`src/rtl/mem_byte_ctrl_pkg.sv`:
```
// Shared types and constants for the byte-serial memory controller:
// transfer sizes, FSM states, requester identity and the IO region select.
package mem_byte_ctrl_pkg;

   localparam int         ADDR_W = 32;
   localparam logic [1:0] IO_SEL = 2'b11;

   typedef enum logic [1:0] {
      SZ_BYTE     = 2'b00,
      SZ_HALF     = 2'b01,
      SZ_WORD     = 2'b10,
      SZ_WORD_ALT = 2'b11
   } mem_size_e;

   typedef enum logic [1:0] {
      S_IDLE,
      S_READ,
      S_WRITE,
      S_DONE
   } state_e;

   typedef enum logic {
      OWN_IF,
      OWN_MEM
   } owner_e;

   // The reserved encoding 11 falls through to a full word.
   function automatic logic [2:0] size_to_count(input mem_size_e size);
      case (size)
         SZ_BYTE: return 3'd1;
         SZ_HALF: return 3'd2;
         default: return 3'd4;
      endcase
   endfunction

   function automatic logic is_io(input logic [1:0] region);
      return region == IO_SEL;
   endfunction

endpackage

```
`src/rtl/mem_byte_ctrl_if.sv`:
```
// CPU-side request/response signals plus the 8-bit RAM/IO bus of the
// byte-serial memory controller.
interface mem_byte_ctrl_if;
   import mem_byte_ctrl_pkg::*;

   logic              if_req_i;
   logic [ADDR_W-1:0] if_addr_i;
   logic              if_flush_i;
   logic              mem_req_i;
   logic              mem_we_i;
   logic [1:0]        mem_size_i;
   logic [ADDR_W-1:0] mem_addr_i;
   logic [31:0]       mem_wdata_i;
   logic [7:0]        mem_din;
   logic [ADDR_W-1:0] mem_a;
   logic [7:0]        mem_dout;
   logic              mem_wr;
   logic [31:0]       rdata_o;
   logic              if_done_o;
   logic              mem_done_o;
   logic              if_stall_o;
   logic              mem_stall_o;

   modport master (
      output if_req_i, if_addr_i, if_flush_i, mem_req_i, mem_we_i, mem_size_i,
             mem_addr_i, mem_wdata_i, mem_din,
      input  mem_a, mem_dout, mem_wr, rdata_o, if_done_o, mem_done_o,
             if_stall_o, mem_stall_o
   );

   modport slave (
      input  if_req_i, if_addr_i, if_flush_i, mem_req_i, mem_we_i, mem_size_i,
             mem_addr_i, mem_wdata_i, mem_din,
      output mem_a, mem_dout, mem_wr, rdata_o, if_done_o, mem_done_o,
             if_stall_o, mem_stall_o
   );

endinterface

```
`src/rtl/mem_byte_ctrl_lane.sv`:
```
// Read-data assembler: drops each returned byte into its little-endian lane
// of a 32-bit register; clearing keeps unused upper bytes at zero.
module mem_byte_lane (
   input  logic        clk,
   input  logic        rst,
   input  logic        clear,
   input  logic        cap_en,
   input  logic [1:0]  lane,
   input  logic [7:0]  din,
   output logic [31:0] data
);

   logic [31:0] data_q, data_d;

   always_comb begin
      data_d = data_q;
      if (clear) begin
         data_d = '0;
      end else if (cap_en) begin
         data_d[{lane, 3'b000} +: 8] = din;
      end
   end

   always_ff @(posedge clk or negedge rst) begin
      if (!rst) begin
         data_q <= '0;
      end else begin
         data_q <= data_d;
      end
   end

   assign data = data_q;

endmodule

```
`src/rtl/mem_byte_ctrl.sv`:
```
// Byte-serial memory controller: arbitrates instruction fetches and data
// loads/stores onto an 8-bit RAM/IO bus and reassembles 32-bit read data.
module mem_byte_ctrl
   import mem_byte_ctrl_pkg::*;
(
   input  logic           clk,
   input  logic           rst,
   input  logic           rdy,
   mem_byte_ctrl_if.slave bus
);

   state_e            state_q, state_d;
   owner_e            owner_q, owner_d;
   logic [ADDR_W-1:0] base_q, base_d;
   logic [31:0]       wdata_q, wdata_d;
   logic [2:0]        count_q, count_d;
   logic [2:0]        issue_ptr_q, issue_ptr_d;
   logic [2:0]        cap_cnt_q, cap_cnt_d;
   logic [1:0]        cap_lane_q, cap_lane_d;
   logic              issued_q, issued_d;
   logic              issue_now;
   logic              capture_now;
   logic              clear_rdata;
   logic              flush_hit;
   logic [2:0]        cap_total;

   // A byte returns one cycle after its address; it is taken even while rdy is low.
   assign capture_now = issued_q && (state_q == S_READ);
   assign cap_total   = cap_cnt_q + {2'b00, capture_now};
   assign flush_hit   = (owner_q == OWN_IF) && bus.if_flush_i;
   assign issued_d    = issue_now;

   always_comb begin
      state_d     = state_q;
      owner_d     = owner_q;
      base_d      = base_q;
      wdata_d     = wdata_q;
      count_d     = count_q;
      issue_ptr_d = issue_ptr_q;
      cap_cnt_d   = cap_cnt_q;
      cap_lane_d  = cap_lane_q;
      issue_now   = 1'b0;
      clear_rdata = 1'b0;
      bus.mem_a    = '0;
      bus.mem_dout = '0;
      bus.mem_wr   = 1'b0;

      case (state_q)
         S_IDLE: begin
            if (rdy) begin
               if (bus.mem_req_i) begin
                  owner_d     = OWN_MEM;
                  base_d      = bus.mem_addr_i;
                  wdata_d     = bus.mem_wdata_i;
                  count_d     = size_to_count(mem_size_e'(bus.mem_size_i));
                  issue_ptr_d = '0;
                  cap_cnt_d   = '0;
                  clear_rdata = 1'b1;
                  state_d     = bus.mem_we_i ? S_WRITE : S_READ;
               end else if (bus.if_req_i && !bus.if_flush_i) begin
                  owner_d     = OWN_IF;
                  base_d      = bus.if_addr_i;
                  count_d     = 3'd4;
                  issue_ptr_d = '0;
                  cap_cnt_d   = '0;
                  clear_rdata = 1'b1;
                  state_d     = S_READ;
               end
            end
         end

         S_READ: begin
            if (rdy && (issue_ptr_q < count_q)) begin
               issue_now   = 1'b1;
               bus.mem_a   = base_q + ADDR_W'(issue_ptr_q);
               cap_lane_d  = issue_ptr_q[1:0];
               issue_ptr_d = issue_ptr_q + 3'd1;
            end
            cap_cnt_d = cap_total;
            if (rdy && (cap_total == count_q)) begin
               state_d = S_DONE;
            end
            if (flush_hit) begin
               state_d = S_IDLE;
            end
         end

         S_WRITE: begin
            if (rdy) begin
               bus.mem_wr   = 1'b1;
               bus.mem_a    = base_q + ADDR_W'(issue_ptr_q);
               bus.mem_dout = wdata_q[{issue_ptr_q[1:0], 3'b000} +: 8];
               issue_ptr_d  = issue_ptr_q + 3'd1;
               if (issue_ptr_q == (count_q - 3'd1)) begin
                  state_d = S_DONE;
               end
            end
         end

         // Leaves unconditionally so the done pulse is always exactly one cycle.
         S_DONE: state_d = S_IDLE;

         default: state_d = S_IDLE;
      endcase
   end

   always_ff @(posedge clk or negedge rst) begin
      if (!rst) begin
         state_q     <= S_IDLE;
         owner_q     <= OWN_IF;
         base_q      <= '0;
         wdata_q     <= '0;
         count_q     <= '0;
         issue_ptr_q <= '0;
         cap_cnt_q   <= '0;
         cap_lane_q  <= '0;
         issued_q    <= 1'b0;
      end else begin
         state_q     <= state_d;
         owner_q     <= owner_d;
         base_q      <= base_d;
         wdata_q     <= wdata_d;
         count_q     <= count_d;
         issue_ptr_q <= issue_ptr_d;
         cap_cnt_q   <= cap_cnt_d;
         cap_lane_q  <= cap_lane_d;
         issued_q    <= issued_d;
      end
   end

   mem_byte_lane u_lane (
      .clk    (clk),
      .rst    (rst),
      .clear  (clear_rdata),
      .cap_en (capture_now),
      .lane   (cap_lane_q),
      .din    (bus.mem_din),
      .data   (bus.rdata_o)
   );

   assign bus.if_done_o   = (state_q == S_DONE) && (owner_q == OWN_IF) && !bus.if_flush_i;
   assign bus.mem_done_o  = (state_q == S_DONE) && (owner_q == OWN_MEM);
   assign bus.if_stall_o  = bus.if_req_i && !bus.if_done_o;
   assign bus.mem_stall_o = bus.mem_req_i && !bus.mem_done_o;

endmodule

```
`src/flat_wrapper.sv`:
```
// flat-port wrapper written by rule: the top's interface ports become plain ports
module mem_byte_ctrl_flat import mem_byte_ctrl_pkg::*;
  (clk, rst, rdy, bus_if_req_i, bus_if_addr_i, bus_if_flush_i, bus_mem_req_i, bus_mem_we_i, bus_mem_size_i, bus_mem_addr_i, bus_mem_wdata_i, bus_mem_din, bus_mem_a, bus_mem_dout, bus_mem_wr, bus_rdata_o, bus_if_done_o, bus_mem_done_o, bus_if_stall_o, bus_mem_stall_o);
  mem_byte_ctrl_if bus_i ();
  input  logic clk;
  input  logic rst;
  input  logic rdy;
  input wire logic [$bits(bus_i.if_req_i)-1:0] bus_if_req_i;
  input wire logic [$bits(bus_i.if_addr_i)-1:0] bus_if_addr_i;
  input wire logic [$bits(bus_i.if_flush_i)-1:0] bus_if_flush_i;
  input wire logic [$bits(bus_i.mem_req_i)-1:0] bus_mem_req_i;
  input wire logic [$bits(bus_i.mem_we_i)-1:0] bus_mem_we_i;
  input wire logic [$bits(bus_i.mem_size_i)-1:0] bus_mem_size_i;
  input wire logic [$bits(bus_i.mem_addr_i)-1:0] bus_mem_addr_i;
  input wire logic [$bits(bus_i.mem_wdata_i)-1:0] bus_mem_wdata_i;
  input wire logic [$bits(bus_i.mem_din)-1:0] bus_mem_din;
  output wire logic [$bits(bus_i.mem_a)-1:0] bus_mem_a;
  output wire logic [$bits(bus_i.mem_dout)-1:0] bus_mem_dout;
  output wire logic [$bits(bus_i.mem_wr)-1:0] bus_mem_wr;
  output wire logic [$bits(bus_i.rdata_o)-1:0] bus_rdata_o;
  output wire logic [$bits(bus_i.if_done_o)-1:0] bus_if_done_o;
  output wire logic [$bits(bus_i.mem_done_o)-1:0] bus_mem_done_o;
  output wire logic [$bits(bus_i.if_stall_o)-1:0] bus_if_stall_o;
  output wire logic [$bits(bus_i.mem_stall_o)-1:0] bus_mem_stall_o;
  assign bus_i.if_req_i = bus_if_req_i;
  assign bus_i.if_addr_i = bus_if_addr_i;
  assign bus_i.if_flush_i = bus_if_flush_i;
  assign bus_i.mem_req_i = bus_mem_req_i;
  assign bus_i.mem_we_i = bus_mem_we_i;
  assign bus_i.mem_size_i = bus_mem_size_i;
  assign bus_i.mem_addr_i = bus_mem_addr_i;
  assign bus_i.mem_wdata_i = bus_mem_wdata_i;
  assign bus_i.mem_din = bus_mem_din;
  assign bus_mem_a = bus_i.mem_a;
  assign bus_mem_dout = bus_i.mem_dout;
  assign bus_mem_wr = bus_i.mem_wr;
  assign bus_rdata_o = bus_i.rdata_o;
  assign bus_if_done_o = bus_i.if_done_o;
  assign bus_mem_done_o = bus_i.mem_done_o;
  assign bus_if_stall_o = bus_i.if_stall_o;
  assign bus_mem_stall_o = bus_i.mem_stall_o;
  mem_byte_ctrl u_core (.clk(clk), .rst(rst), .rdy(rdy), .bus(bus_i));
endmodule
```
`config.mk`:
```
export PLATFORM = ihp-sg13g2
export DESIGN_NAME = mem_byte_ctrl_flat
export DESIGN_NICKNAME = d
export VERILOG_FILES = /design/src/rtl/mem_byte_ctrl_pkg.sv /design/src/rtl/mem_byte_ctrl_if.sv /design/src/rtl/mem_byte_ctrl_lane.sv /design/src/rtl/mem_byte_ctrl.sv /design/src/flat_wrapper.sv
export SDC_FILE = /design/constraint.sdc
export NUM_CORES = 1
export LEC_CHECK = 0
export BUFFER_PORTS_ARGS = -buffer_cell sg13g2_buf_2
export CAP_MARGIN = 20
export CORE_UTILIZATION = 49
export DETAILED_ROUTE_END_ITERATION = 12
export GPL_ROUTABILITY_DRIVEN = 0
export GPL_TIMING_DRIVEN = 0
export PLACE_DENSITY_LB_ADDON = 0.2
export SYNTH_ARGS = -nofsm -noshare
export SYNTH_HDL_FRONTEND = slang
export SYNTH_HIERARCHICAL = 1
export SYNTH_SLANG_ARGS = --single-unit
```
`constraint.sdc`:
```
create_clock -name clk -period 1.3 [get_ports clk]
set_clock_uncertainty 0.05 [all_clocks]
set_input_delay 0.195 -clock clk [delete_from_list [all_inputs] [get_ports clk]]
set_output_delay 0.195 -clock clk [all_outputs]
set_load 0.02 [all_outputs]
```
# Word-level counts from Yosys, hierarchy flattened

Cells that the tools add are included.

$add $sub $neg: 5
Order comparisons: 1
Equality and inequality tests: 12
Shift operators: 3
Multiplexer cells: 39
Bitwise operators: 1
Reduce and logical (&&, ||, !) cells: 25

Operators with widths:

| operator                 | count |
|---|---|
| $mux W32                 | 6 |
| $pmux W32 S2             | 1 |
| $add A32 B3 Y32          | 1 |
| $bwmux W32               | 1 |
| $shift A8 B7 Y32 const A | 1 |
| $shiftx A32 B6 Y8        | 1 |
| $shiftx A8 B7 Y32        | 1 |
| $mux W3                  | 7 |
| $mux W2                  | 8 |
| $mux W8                  | 2 |
| $pmux W3 S2              | 2 |
| $logic_and A1 B1 Y1      | 10 |
| $mux W1                  | 10 |
| $reduce_and A5 Y1        | 2 |
| $pmux W3 S3              | 1 |
| $reduce_and A3 Y1        | 3 |
| $pmux W2 S4              | 1 |
| $neg A5 Y7               | 1 |
| $eq A3 B3 Y1             | 2 |
| $ne A2 B2 Y1 const B     | 3 |
| $ne A3 B2 Y1 const B     | 2 |
| $reduce_bool A2 Y1       | 3 |
| $eq A2 B1 Y1 const B     | 2 |
| $eq A2 B2 Y1 const B     | 2 |
| other kinds (10)         | 13 |

Bits in registers: 111
Input bits: 113
Output and inout port bits: 77
Word-level logic and storage cells: 96

# Logic depth before layout (Yosys ltp)

Gate-level depths: netlist (run 1).

Depth after elaboration: 8
Depth in mapped cells: 11
Gate-level depth less buffers: 6

# Cells and area by module

The synthesis (run 1) kept the hierarchy.

By module, submodules not included:

| module        | instances | cells each | area each (sq um) | seq. area each (sq um) |
|---|---|---|---|---|
| mem_byte_ctrl | 1         | 527        | 8656.5            | 3870.1 |
| mem_byte_lane | 1         | 129        | 2736.1            | 1567.6 |

# Least setup slack after synthesis (run 1)

OpenSTA, ideal clock, no wires.

Path kind: register -> output
From: register u_core.base_q[8]
To: output port bus_mem_a[25]
Arrival time: 1102 ps
Required time: 1055 ps
Path slack: -47 ps
Cell stages (with the launch flop): 8
Path buffers: 2
Cells stage by stage: dfrbpq_1 and4_1 and2_1 buf_2 nand4_1 buf_2 or3_1 a21oi_1

Word-level cells in the longest chain between the ends: 3
Elaborated cells between the ends (all ways): 4
Classes of those cells: 1 x add/sub; 3 x mux

Ends and longest elaborated chain:

| element                            | RTL line                                 | text |
|---|---|---|
| from (decl)                        | mem_byte_ctrl.sv:14                      | `logic [ADDR_W-1:0] base_q, base_d;` |
| from (signal assigned)             | mem_byte_ctrl.sv:121                     | `base_q <= base_d;` |
| $add A32 B3 Y32 (*)                | mem_byte_ctrl.sv:75, mem_byte_ctrl.sv:91 |  |
| $mux W32, on equally long branches | mem_byte_ctrl.sv:89, mem_byte_ctrl.sv:73 |  |
| $pmux W32 S2 (*)                   | mem_byte_ctrl.sv:48                      | `case (state_q)` |
| to (decl)                          | flat_wrapper.sv:17                       | `output wire logic [$bits(bus_i.mem_a)-1:0] bus_mem_a;` |

Every way passes the cells marked *; elsewhere a longest branch is shown, timed or not.

# Worst setup path in the final report (run 1)

From: register u_core.issue_ptr_q[0]
To: output port bus_mem_a[5]

Word-level cells in the longest chain between the ends: 4
Elaborated cells between the ends (all ways): 6
Classes of those cells: 1 x add/sub; 1 x order compare; 3 x mux; 1 x reduce/logical

Ends and longest elaborated chain:

| element                                                                 | RTL line             | text |
|---|---|---|
| from (decl)                                                             | mem_byte_ctrl.sv:17  | `logic [2:0] issue_ptr_q, issue_ptr_d;` |
| from (signal assigned)                                                  | mem_byte_ctrl.sv:124 | `issue_ptr_q <= issue_ptr_d;` |
| parallel branches: the longest is 3 deep, another holds $add A32 B3 Y32 | n/a                  |  |
| $pmux W32 S2 (*)                                                        | mem_byte_ctrl.sv:48  |  |

Every way passes the cells marked *.

==> results of run 1 <==
## final cells by class
cell class	count	area (µm²)	share of cell area [%]
buffer	47	1220	6.88
inverter	14	112	0.633
timing repair buffer	330	4690	26.4
sequential	111	5470	30.8
clock buffer	17	749	4.22
multi-input combinational	475	5520	31.1
clock inverter	1	5.44	0.0306
## layout by cell type (no fill, tap or decap), types with 14 or more instances in the layout
cell type / n
nand2_1: 29
nor2_1: 23
o21ai_1: 78
nor2b_1: 39
nand2_2: 17
nand4_1: 14
nor2b_2: 23
buf_1: 79
nand3b_1: 28
mux2_1: 45
buf_16: 63
xor2_1: 18
a21oi_1: 39
buf_2: 182
nand3_1: 18
buf_8: 62
dfrbpq_2: 16
dfrbpq_1: 95
## report_power, final
part | switching (µW) | total [µW] | internal [µW]
logic | 2890 | 7460 | 4560
registers | 731 | 7130 | 6400
clock network | 972 | 2820 | 1840
total | 4600 | 17400 | 12800
## flip-flops by register name (all words and copies together) (netlist names)
name,flops
u_core/base_q,32
u_core/u_lane/data,32
u_core/wdata_q,32
u_core/cap_cnt_q,3
u_core/count_q,3
u_core/issue_ptr_q,3
u_core/cap_lane_q,2
u_core/state_q,2
u_core/issued_q,1
u_core/owner_q,1
## cells by family (layout without fill, tap and decap cells)
family,Yosys count,in the layout
muxes,53,53
xor gates and xnor gates,30,30
and+or+nand+nor,256,256
DFF,111,111
AOI/OAI and AO/OA,136,136
buffers and inverters,70,409
## per-stage QoR
stage,hold WS [ps],power (µW),worst slack [ps]
6_report,34.0,17400,-639
5_1_grt,2.90,18100,-741
4_1_cts,11.4,16100,-651
3_5_place_dp,235,11200,-860
3_3_place_gp,232,10900,-527
2_1_floorplan,223,9810,0.00888
## worst paths after layout
kind / endpoint / depth (start not counted)
setup / recovery: bus_mem_a[5] / 13
hold / removal: u_core/wdata_q[9] / 2
setup reg to reg: u_core/u_lane/data[15] / 16
hold reg to reg: u_core/u_lane/data[25] / 2
max in group asynchronous: u_core/u_lane/data[13] / 4
min in group asynchronous: u_core/issue_ptr_q[2] / 2
## layer usage
metal / global-route usage, % / vias to the layer above
Metal1: - / 3052
Metal2: 29.8 / 2879
Metal3: 16.8 / 247
Metal4: 0.314 / 6
Metal5: 0 / -
## what timing repair did
item / in CTS / in global routing
setup endpoints to repair: 116 / 152
setup buffers: 42 / 46
hold endpoints to repair: 1 / 0
resized for setup: 213 / 138
pin swaps: 36 / 47
hold buffers: 1 / 0
==> flow_metrics.env, run 1 <==
export IMPL_route_final_wire_length_um=32600
export IMPL_post_synthesis_cells=656
export IMPL_drtPass1Iterations=5
export IMPL_power_leakage_uw=0.518
export IMPL_critical_path_top_cell_by_count="buf_8"
export IMPL_synth_top_cell_area_share_pct=47.7
export IMPL_cp_buffers_inverters=8
export IMPL_clock_latency_ps=300
export IMPL_synthMuxAreaShare_pct=9.84
export IMPL_placed_cells_incl_taps=902
export IMPL_required_time_of_the_critical_path_ps=1050
export IMPL_setup_worst_path_start_class="flip-flop"
export IMPL_synth_ff_latch_count=111
export IMPL_grt_antenna_before_repair=0
export IMPL_slew_headroom_pct=89.4
export IMPL_achievable_frequency_mhz=516
export IMPL_core_occupancy_in_the_finished_layout_pct=79.2
export IMPL_cts_buffer_count=17
export IMPL_crit_path_max_fanout=4
export IMPL_antenna_violating_nets_post_route=0
export IMPL_synthTopCellsByCount="111 x dfrbpq_1, 78 x o21ai_1, 61 x nor2b_1"
export IMPL_fp_row_count=39
export IMPL_min_from="bus_mem_wdata_i[9]"
export IMPL_crit_path_cell_trace="buf_8 -> a22oi_1 -> o21ai_1 -> buf_2 -> buf_8 -> buf_2 -> buf_16 -> buf_16 -> buf_8 -> nand4_1 -> xor2_1 -> nor2_2 -> buf_8"
export IMPL_crit_start="u_core/issue_ptr_q[0]"
export IMPL_yosysSeqAreaShare_pct=47.7
export IMPL_synthXorXnorAreaFrac_pct=3.82
export IMPL_rrSetupSlack_ps=-290
export IMPL_cts_sinks=111
export IMPL_route_layer_metal2_wl_um=17600
export IMPL_io_pin_count=190
export IMPL_grt_remaining_overflow=0
export IMPL_initial_utilization_pct=50.8
export IMPL_synth_simple_gate_area_share_pct=21.1
export IMPL_final_max_slew_violation_count=0
export IMPL_synth_area_leader_cell="dfrbpq_1"
export IMPL_wire_length_of_the_first_global_routing_pass_um=45800
export IMPL_path_delay_family="buffers and inverters"
export IMPL_io_buffers=187
export IMPL_timing_hold_worst_class="primary input to flip-flop"
export IMPL_hpwlAfterDp_um=22200
export IMPL_synth_ff_type="dfrbpq_1"
export IMPL_metal3WireLength_um=13100
export IMPL_pin_count_of_the_biggest_net_entering_global_routing=17
export IMPL_drive_above_1_share_pct=41.5
export IMPL_first_global_vias=6183
export IMPL_wp_data_arrival_ps=1690
export IMPL_max_stage_delay_ps=190
export IMPL_timing_setup_critical_path_class="flip-flop to primary output"
export IMPL_run_status="finished, violations left"
export IMPL_die_h_um=187
export IMPL_setup_ws_ps=-639
export IMPL_post_synth_top_count_cell="dfrbpq_1"
export IMPL_die_area_um2=35100
export IMPL_fillers=767
export IMPL_main_combinational_cell_family_by_area_after_synthesis="simple AND/OR/NAND/NOR gates"
export IMPL_max_vdd_ir_drop_uv=16000
export IMPL_place_area_um2=13500
export IMPL_layout_overhead_on_the_synthesized_area_pct=56.0
export IMPL_clockRootBuffer="buf_8"
export IMPL_fin_nets=1109
export IMPL_number_of_max_fanout_violations_in_the_final_report=1
export IMPL_drt_iter0_drc=553
export IMPL_synthesis_nets=769
export IMPL_cts_tree="done"
export IMPL_global_route_usage_total_pct=11.4
export IMPL_detailed_routed_wire_length_on_metal4_um=1850
export IMPL_detail_route_drc_violations=0
export IMPL_route_top_layer_used="Metal5"
export IMPL_synth_top_cells_by_area="dfrbpq_1 48%, mux2_1 7.2%, o21ai_1 6.2%"
export IMPL_min_period_ps=1940
export IMPL_setup_viol=149
export IMPL_drt_wirelength_per_cell_um=32.7
export IMPL_post_route_cell_area_um2=17800
export IMPL_rsz0062_at_grt="yes"
export IMPL_cpMaxStageDelayCell="dfrbpq_1"
export IMPL_power_per_cell_area_nw_per_um2=980
export IMPL_htree_levels=4
export IMPL_period_share_pct=149
export IMPL_final_hold_violation_count=0
export IMPL_timing_worst_slew_pin_value_ps=265
export IMPL_timing_rr_start="u_core/state_q[0]"
export IMPL_routed_via_count=6184
export IMPL_critical_path_endpoint_type="primary output"
export IMPL_design_core_area_um2=22400
export IMPL_max_cap_viol_count=0
export IMPL_clkTransAtPathRegs_ps=30
export IMPL_fp_dieW_um=187
export IMPL_synth_compound_area_share_pct=11.2
export IMPL_synthesis_area_per_instance_um2=17.4
export IMPL_sum_of_negative_setup_slack_ps=-38080
export IMPL_finish_cell_count_without_fillers=995
export IMPL_cell_area_after_technology_mapping_um2=11400
export IMPL_synthDistinctLibCells=36
export IMPL_vias_per_cell=6.22
export IMPL_num_tap_cells=0
export IMPL_num_antenna_cells=0
export IMPL_cts_max_path_bufs=2
export IMPL_yosys_warnings=5
export IMPL_violations="max-fanout violations, negative setup slack"
Power figures use the tool's default switching activity.
==> run 2, diff against run 1 <==
--- a/config.mk
+++ b/config.mk
@@ -5,7 +5,7 @@
 export SDC_FILE = /design/constraint.sdc
 export NUM_CORES = 1
 export LEC_CHECK = 0
-export BUFFER_PORTS_ARGS = -buffer_cell sg13g2_buf_2
+export BUFFER_PORTS_ARGS = -buffer_cell sg13g2_buf_4
 export CAP_MARGIN = 20
 export CORE_UTILIZATION = 49
 export DETAILED_ROUTE_END_ITERATION = 12
==> flow_metrics.env, run 2 (synthesis results as in run 1) <==
export IMPL_run_status="finished, violations left"
export IMPL_violations="max-fanout violations, negative setup slack"
export IMPL_critical_path_endpoint_type="flip-flop"
export IMPL_fp_dieW_um=187
export IMPL_min_period_ps=1970
export IMPL_io_buffers=187
export IMPL_crit_path_max_fanout=4
export IMPL_first_global_vias=6142
export IMPL_die_area_um2=35100
export IMPL_grt_antenna_before_repair=0
export IMPL_clock_latency_ps=300
export IMPL_period_share_pct=152
export IMPL_clkTransAtPathRegs_ps=30
export IMPL_layout_common_cells="170 x buf_4, 98 x buf_1, 91 x dfrbpq_1, 78 x o21ai_1, 61 x buf_8"
export IMPL_drtPass1Iterations=5
export IMPL_wire_length_of_the_first_global_routing_pass_um=45600
export IMPL_timing_hold_worst_class="primary input to flip-flop"
export IMPL_fp_row_count=39
export IMPL_detail_route_drc_violations=0
export IMPL_number_of_max_fanout_violations_in_the_final_report=1
export IMPL_setup_ws_ps=-671
export IMPL_routed_via_count=6569
export IMPL_dp_slack_ps=-808
export IMPL_timing_worst_slew_pin_value_ps=275
export IMPL_die_h_um=187
export IMPL_grt_remaining_overflow=0
export IMPL_route_final_wire_length_um=35400
export IMPL_layout_overhead_on_the_synthesized_area_pct=64.0
export IMPL_cts_sinks=111
export IMPL_final_max_slew_violation_count=0
export IMPL_vias_per_cell=6.47
export IMPL_num_tap_cells=0
export IMPL_final_hold_violation_count=0
export IMPL_hpwlAfterDp_um=22700
export IMPL_fin_nets=1130
export IMPL_drive_above_1_share_pct=40.8
export IMPL_setup_worst_path_start_class="flip-flop"
export IMPL_power_per_cell_area_nw_per_um2=940
export IMPL_drt_iter0_drc=604
export IMPL_timing_hold_ws_ps=35.6
export IMPL_num_antenna_cells=0
export IMPL_drt_wirelength_per_cell_um=34.8
export IMPL_power_leakage_uw=0.481
export IMPL_finish_cell_count_without_fillers=1016
export IMPL_design_core_area_um2=22400
export IMPL_antenna_violating_nets_post_route=0
export IMPL_rsz0062_at_grt="yes"
export IMPL_htree_levels=4
export IMPL_setup_viol=151
export IMPL_global_route_usage_total_pct=11.4
export IMPL_cts_buffer_count=17
export IMPL_max_vdd_ir_drop_uv=21600
export IMPL_placed_cells_incl_taps=901
export IMPL_max_cap_viol_count=0
export IMPL_timing_setup_critical_path_class="flip-flop to flip-flop"
export IMPL_pin_count_of_the_biggest_net_entering_global_routing=17
export IMPL_wp_data_arrival_ps=2080
export IMPL_final_common_cell="buf_4"
export IMPL_achievable_frequency_mhz=507
export IMPL_cts_tree="done"
export IMPL_core_occupancy_in_the_finished_layout_pct=83.3
export IMPL_slew_headroom_pct=89.0
export IMPL_initial_utilization_pct=50.8
export IMPL_required_time_of_the_critical_path_ps=1400
export IMPL_cts_max_path_bufs=2
export IMPL_io_pin_count=190
export IMPL_clockRootBuffer="buf_8"
[run 2: final cells by class]
cell class | count | area [µm²]
plain buffers | 45 | 1150
multi-input cells | 475 | 5500
clock buffers | 17 | 749
fillers | 713 | 3750
repair buffers | 353 | 5680
inverters | 14 | 118
clock inverters | 1 | 5.44
flip-flops and latches | 111 | 5470
[run 2: final timing paths]
path                                              from                     end  slack (ps)  cells past startpoint
worst max register to register   u_core/issue_ptr_q[1]   u_core/issue_ptr_q[0]        -670                     15
worst min register to register  u_core/u_lane/data[12]  u_core/u_lane/data[12]         250                      2
worst max-delay path             u_core/issue_ptr_q[1]   u_core/issue_ptr_q[0]        -670                     15
min in group asynchronous                          rst   u_core/issue_ptr_q[2]         220                      2
max in group asynchronous                          rst  u_core/u_lane/data[31]         260                      5
worst min-delay path                    bus_mem_din[7]  u_core/u_lane/data[31]          40                      3
[run 2: critical path, stage by stage, from the launching register on]
cell and delay, ps:
dfrbpq_2 200, buf_2 130, nand2b_1 110, a221oi_1 270, buf_1 150, buf_1 100
buf_1 80, buf_1 80, buf_1 70, buf_1 70, buf_1 70, buf_1 70
buf_1 90, nor4_2 70, buf_1 100, a21oi_1 110
[run 2: what timing repair did]
item                       in CTS  in global routing
pin swaps                      47                 55
hold endpoints to repair        1                  0
cloned                          0                  0
setup endpoints to repair     120                141
hold buffers                    1                  0
setup buffers                  77                 45
gates resized for setup       222                149
[run 2: per-stage QoR]
stage	total power, µW	cell area, µm²	setup TNS [ps]
after global placement	11200	14100	-13640
after global routing	18100	18700	-51210
after floorplan	9810	11400	0
after detailed placement	11500	14600	-49090
final	17600	18700	-42740
after CTS	16100	17200	-18240
[run 2: report_power, final]
group	internal, µW	switching [µW]	total [µW]
logic	4540	2980	7520
clock network	1850	985	2830
registers	6420	788	7200
total	12800	4750	17600
[run 2: per-layer routing]
layer	vias to the layer above	GRT usage (%)	wire, µm
Metal2	3128	29.5	18900
Metal3	346	17.1	14000
Metal5	-	0	51
Metal1	3085	-	-
Metal4	10	0.276	2440
==> run 3, diff against run 2 <==
--- a/config.mk
+++ b/config.mk
@@ -5,9 +5,10 @@
 export SDC_FILE = /design/constraint.sdc
 export NUM_CORES = 1
 export LEC_CHECK = 0
+export ABC_AREA = 1
 export BUFFER_PORTS_ARGS = -buffer_cell sg13g2_buf_4
 export CAP_MARGIN = 20
-export CORE_UTILIZATION = 49
+export CORE_UTILIZATION = 48
 export DETAILED_ROUTE_END_ITERATION = 12
 export GPL_ROUTABILITY_DRIVEN = 0
 export GPL_TIMING_DRIVEN = 0
==> flow_metrics.env, run 3 <==
export IMPL_grt_remaining_overflow=0
export IMPL_crit_start="u_core/base_q[0]"
export IMPL_timing_hold_ws_ps=40.5
export IMPL_power_clock_fraction_pct=18.6
export IMPL_fp_row_count=39
export IMPL_critical_path_endpoint_type="primary output"
export IMPL_num_tap_cells=0
export IMPL_rrSetupSlack_ps=-200
export IMPL_num_antenna_cells=0
export IMPL_cell_area_after_technology_mapping_um2=10800
export IMPL_htree_levels=4
export IMPL_worst_r2r_path_depth=13
export IMPL_yosysSeqAreaShare_pct=50.2
export IMPL_wp_data_arrival_ps=2520
export IMPL_fin_nets=1176
export IMPL_run_status="finished, violations left"
export IMPL_fp_dieW_um=185
export IMPL_timing_hold_worst_path_depth=2
export IMPL_first_global_vias=6468
export IMPL_vias_per_cell=5.92
export IMPL_pin_count_of_the_biggest_net_entering_global_routing=17
export IMPL_finish_cell_count_without_fillers=1062
export IMPL_setup_ws_ps=-1460
export IMPL_multiInputGateArea_um2=5110
export IMPL_layout_area_seq_um2=5450
export IMPL_route_layer_metal2_wl_um=17000
export IMPL_wire_length_of_the_first_global_routing_pass_um=46600
export IMPL_cts_tree="done"
export IMPL_route_top_layer_used="Metal5"
export IMPL_dp_slack_ps=-1450
export IMPL_min_period_ps=2760
export IMPL_die_h_um=185
export IMPL_metal3WireLength_um=12100
export IMPL_detailed_routed_wire_length_on_metal4_um=1280
export IMPL_setup_viol=63
export IMPL_timing_worst_slew_pin_value_ps=253
export IMPL_min_from="bus_mem_wdata_i[25]"
export IMPL_period_share_pct=213
export IMPL_max_vdd_ir_drop_uv=17000
export IMPL_synth_area_leader_cell="dfrbpq_1"
export IMPL_required_time_of_the_critical_path_ps=1050
export IMPL_hpwlAfterDp_um=22000
export IMPL_achievable_frequency_mhz=362
export IMPL_synthesis_nets=822
export IMPL_cp_buffers_inverters=5
export IMPL_setup_worst_path_start_class="flip-flop"
export IMPL_violations="max-fanout violations, negative setup slack"
export IMPL_power_per_cell_area_nw_per_um2=900
export IMPL_design_core_area_um2=22100
export IMPL_die_area_um2=34300
export IMPL_report_power_total_uw=15200
export IMPL_critical_path_top_cell_by_count="nand2_2"
export IMPL_io_pin_count=190
export IMPL_synthTopCellsByCount="129 x nand2_1, 111 x dfrbpq_1, 81 x o21ai_1"
export IMPL_max_stage_delay_ps=190
export IMPL_initial_utilization_pct=49.0
export IMPL_timing_hold_worst_class="primary input to flip-flop"
export IMPL_drive_above_1_share_pct=39.0
export IMPL_final_common_cell="buf_4"
export IMPL_layout_common_cells="191 x buf_4, 120 x nand2_1, 106 x buf_1, 105 x dfrbpq_1, 81 x o21ai_1"
export IMPL_synth_ff_latch_count=111
export IMPL_timing_setup_critical_path_class="flip-flop to primary output"
export IMPL_antenna_violating_nets_post_route=0
export IMPL_cpMaxStageDelayCell="dfrbpq_2"
export IMPL_synthesis_area_per_instance_um2=15.3
export IMPL_drtPass1Iterations=4
export IMPL_clkTransAtPathRegs_ps=30
export IMPL_placed_cells_incl_taps=950
export IMPL_io_buffers=189
export IMPL_path_delay_family="simple AND/OR/NAND/NOR gates"
export IMPL_post_synth_top_count_cell="nand2_1"
export IMPL_rsz0062_at_grt="yes"
export IMPL_final_max_slew_violation_count=0
export IMPL_crit_path_cell_trace="nand2_2 -> o21ai_1 -> nand2_2 -> nand2_2 -> nand4_1 -> buf_2 -> nor3_2 -> nand4_1 -> buf_4 -> nor3_2 -> nand4_1 -> buf_4 -> nor3_2 -> nand2_2 -> nor2_2 -> buf_8 -> nand3_1 -> nor2b_2 -> buf_8"
export IMPL_final_hold_violation_count=0
export IMPL_power_leakage_uw=0.502
export IMPL_yosys_warnings=5
export IMPL_cts_max_path_bufs=2
export IMPL_timing_rr_start="u_core/state_q[0]"
export IMPL_slew_headroom_pct=89.9
export IMPL_post_synthesis_cells=709
export IMPL_endpoint_of_the_lowest_slack_register_to_register_path="u_core/state_q[1]"
export IMPL_power_share_switching_pct=27.6
export IMPL_routed_via_count=6282
export IMPL_route_final_wire_length_um=30400
export IMPL_grt_antenna_before_repair=0
export IMPL_worst_hold_path_endpoint="u_core/wdata_q[25]"
export IMPL_drt_wirelength_per_cell_um=28.6
export IMPL_synth_ff_type="dfrbpq_1"
export IMPL_clock_latency_ps=290
export IMPL_synth_top_cell_area_share_pct=50.2
export IMPL_pwr_share_seq_pct=45.5
export IMPL_fillers=911
export IMPL_clockRootBuffer="buf_8"
export IMPL_crit_path_max_fanout=8
export IMPL_pwr_share_comb_pct=35.9
export IMPL_detail_route_drc_violations=0
export IMPL_number_of_max_fanout_violations_in_the_final_report=1
export IMPL_synth_top_cells_by_area="dfrbpq_1 50%, nand2_1 8.6%, o21ai_1 6.8%"
export IMPL_global_route_usage_total_pct=12.0
export IMPL_synthDistinctLibCells=26
export IMPL_cts_sinks=111
export IMPL_max_cap_viol_count=0
export IMPL_internal_pwr_total_uw=11000
export IMPL_layout_overhead_on_the_synthesized_area_pct=55.5
export IMPL_drt_iter0_drc=387
export IMPL_cts_buffer_count=17
export IMPL_switchingPower_uw=4180
[run 3: cell count changes after synthesis, sizes merged, moves of 10 or more]
cell	change
mux2	-13
or3	-10
inv	+47
nor2	+26
xor2	-16
nor3	+32
nand4	-10
nand2b	+35
nand3b	-27
nand2	+89
buf	-22
nor2b	-49
nand3	+30
a21oi	-33
[run 3: layout make-up]
cell class              count  share of cell area [%]
multi-input cells         503                    30.3
plain buffers              30                    2.78
inverters                  61                    2.58
repair buffers            339                    27.5
clock inverters             1                  0.0323
flip-flops and latches    111                    32.4
clock buffers              17                    4.45
[run 3: through the flow]
stage	area [µm²]	utilization [%]	setup TNS (ps)
after global placement	13800	62.7	-43740
after floorplan	11100	-	-14420
after detailed placement	14200	64.4	-78580
final	16800	76.3	-37470
after CTS	16400	74.1	-42300
after global routing	16800	76.3	-44420
[run 3: worst max path at each step]
stage	to	cells past startpoint
2_1_floorplan	bus_mem_a[28]	15
3_3_place_gp	bus_mem_a[31]	16
3_5_place_dp	bus_mem_a[31]	16
4_1_cts	bus_mem_a[31]	18
5_1_grt	bus_mem_a[31]	19
6_report	bus_mem_a[31]	19
[run 3: layer usage]
layer   vias up  GRT usage [%]
Metal1     3126              -
Metal3      237           17.1
Metal2     2916           31.9
Metal4        3          0.877
Metal5        -              0
[run 3: kinds of logic (layout without fill, tap and decap cells)]
logic type	count (synthesis)	in the layout	share of synthesized area (%)
compound gates	110	110	9.40
flops	111	111	50.2
xor+xnor	10	10	1.34
simple gates	351	351	27.0
mux	32	32	5.36
buf+inv	95	448	6.70
[run 3: what timing repair did]
action	CTS	global route
setup endpoints to repair	136	124
resized for setup	95	135
setup buffers	163	81
cloned	0	0
pin swaps	30	60
hold buffers	0	0
[run 3: power by group through the flow]
stage | sequential, µW | combinational [µW] | clock, µW
after global routing | 6980 | 5890 | 2960
after CTS | 6810 | 4960 | 2840
final | 6900 | 5440 | 2820
after detailed placement | 6840 | 4010 | 0
after global placement | 6790 | 3810 | 0
after floorplan | 6700 | 2600 | 0
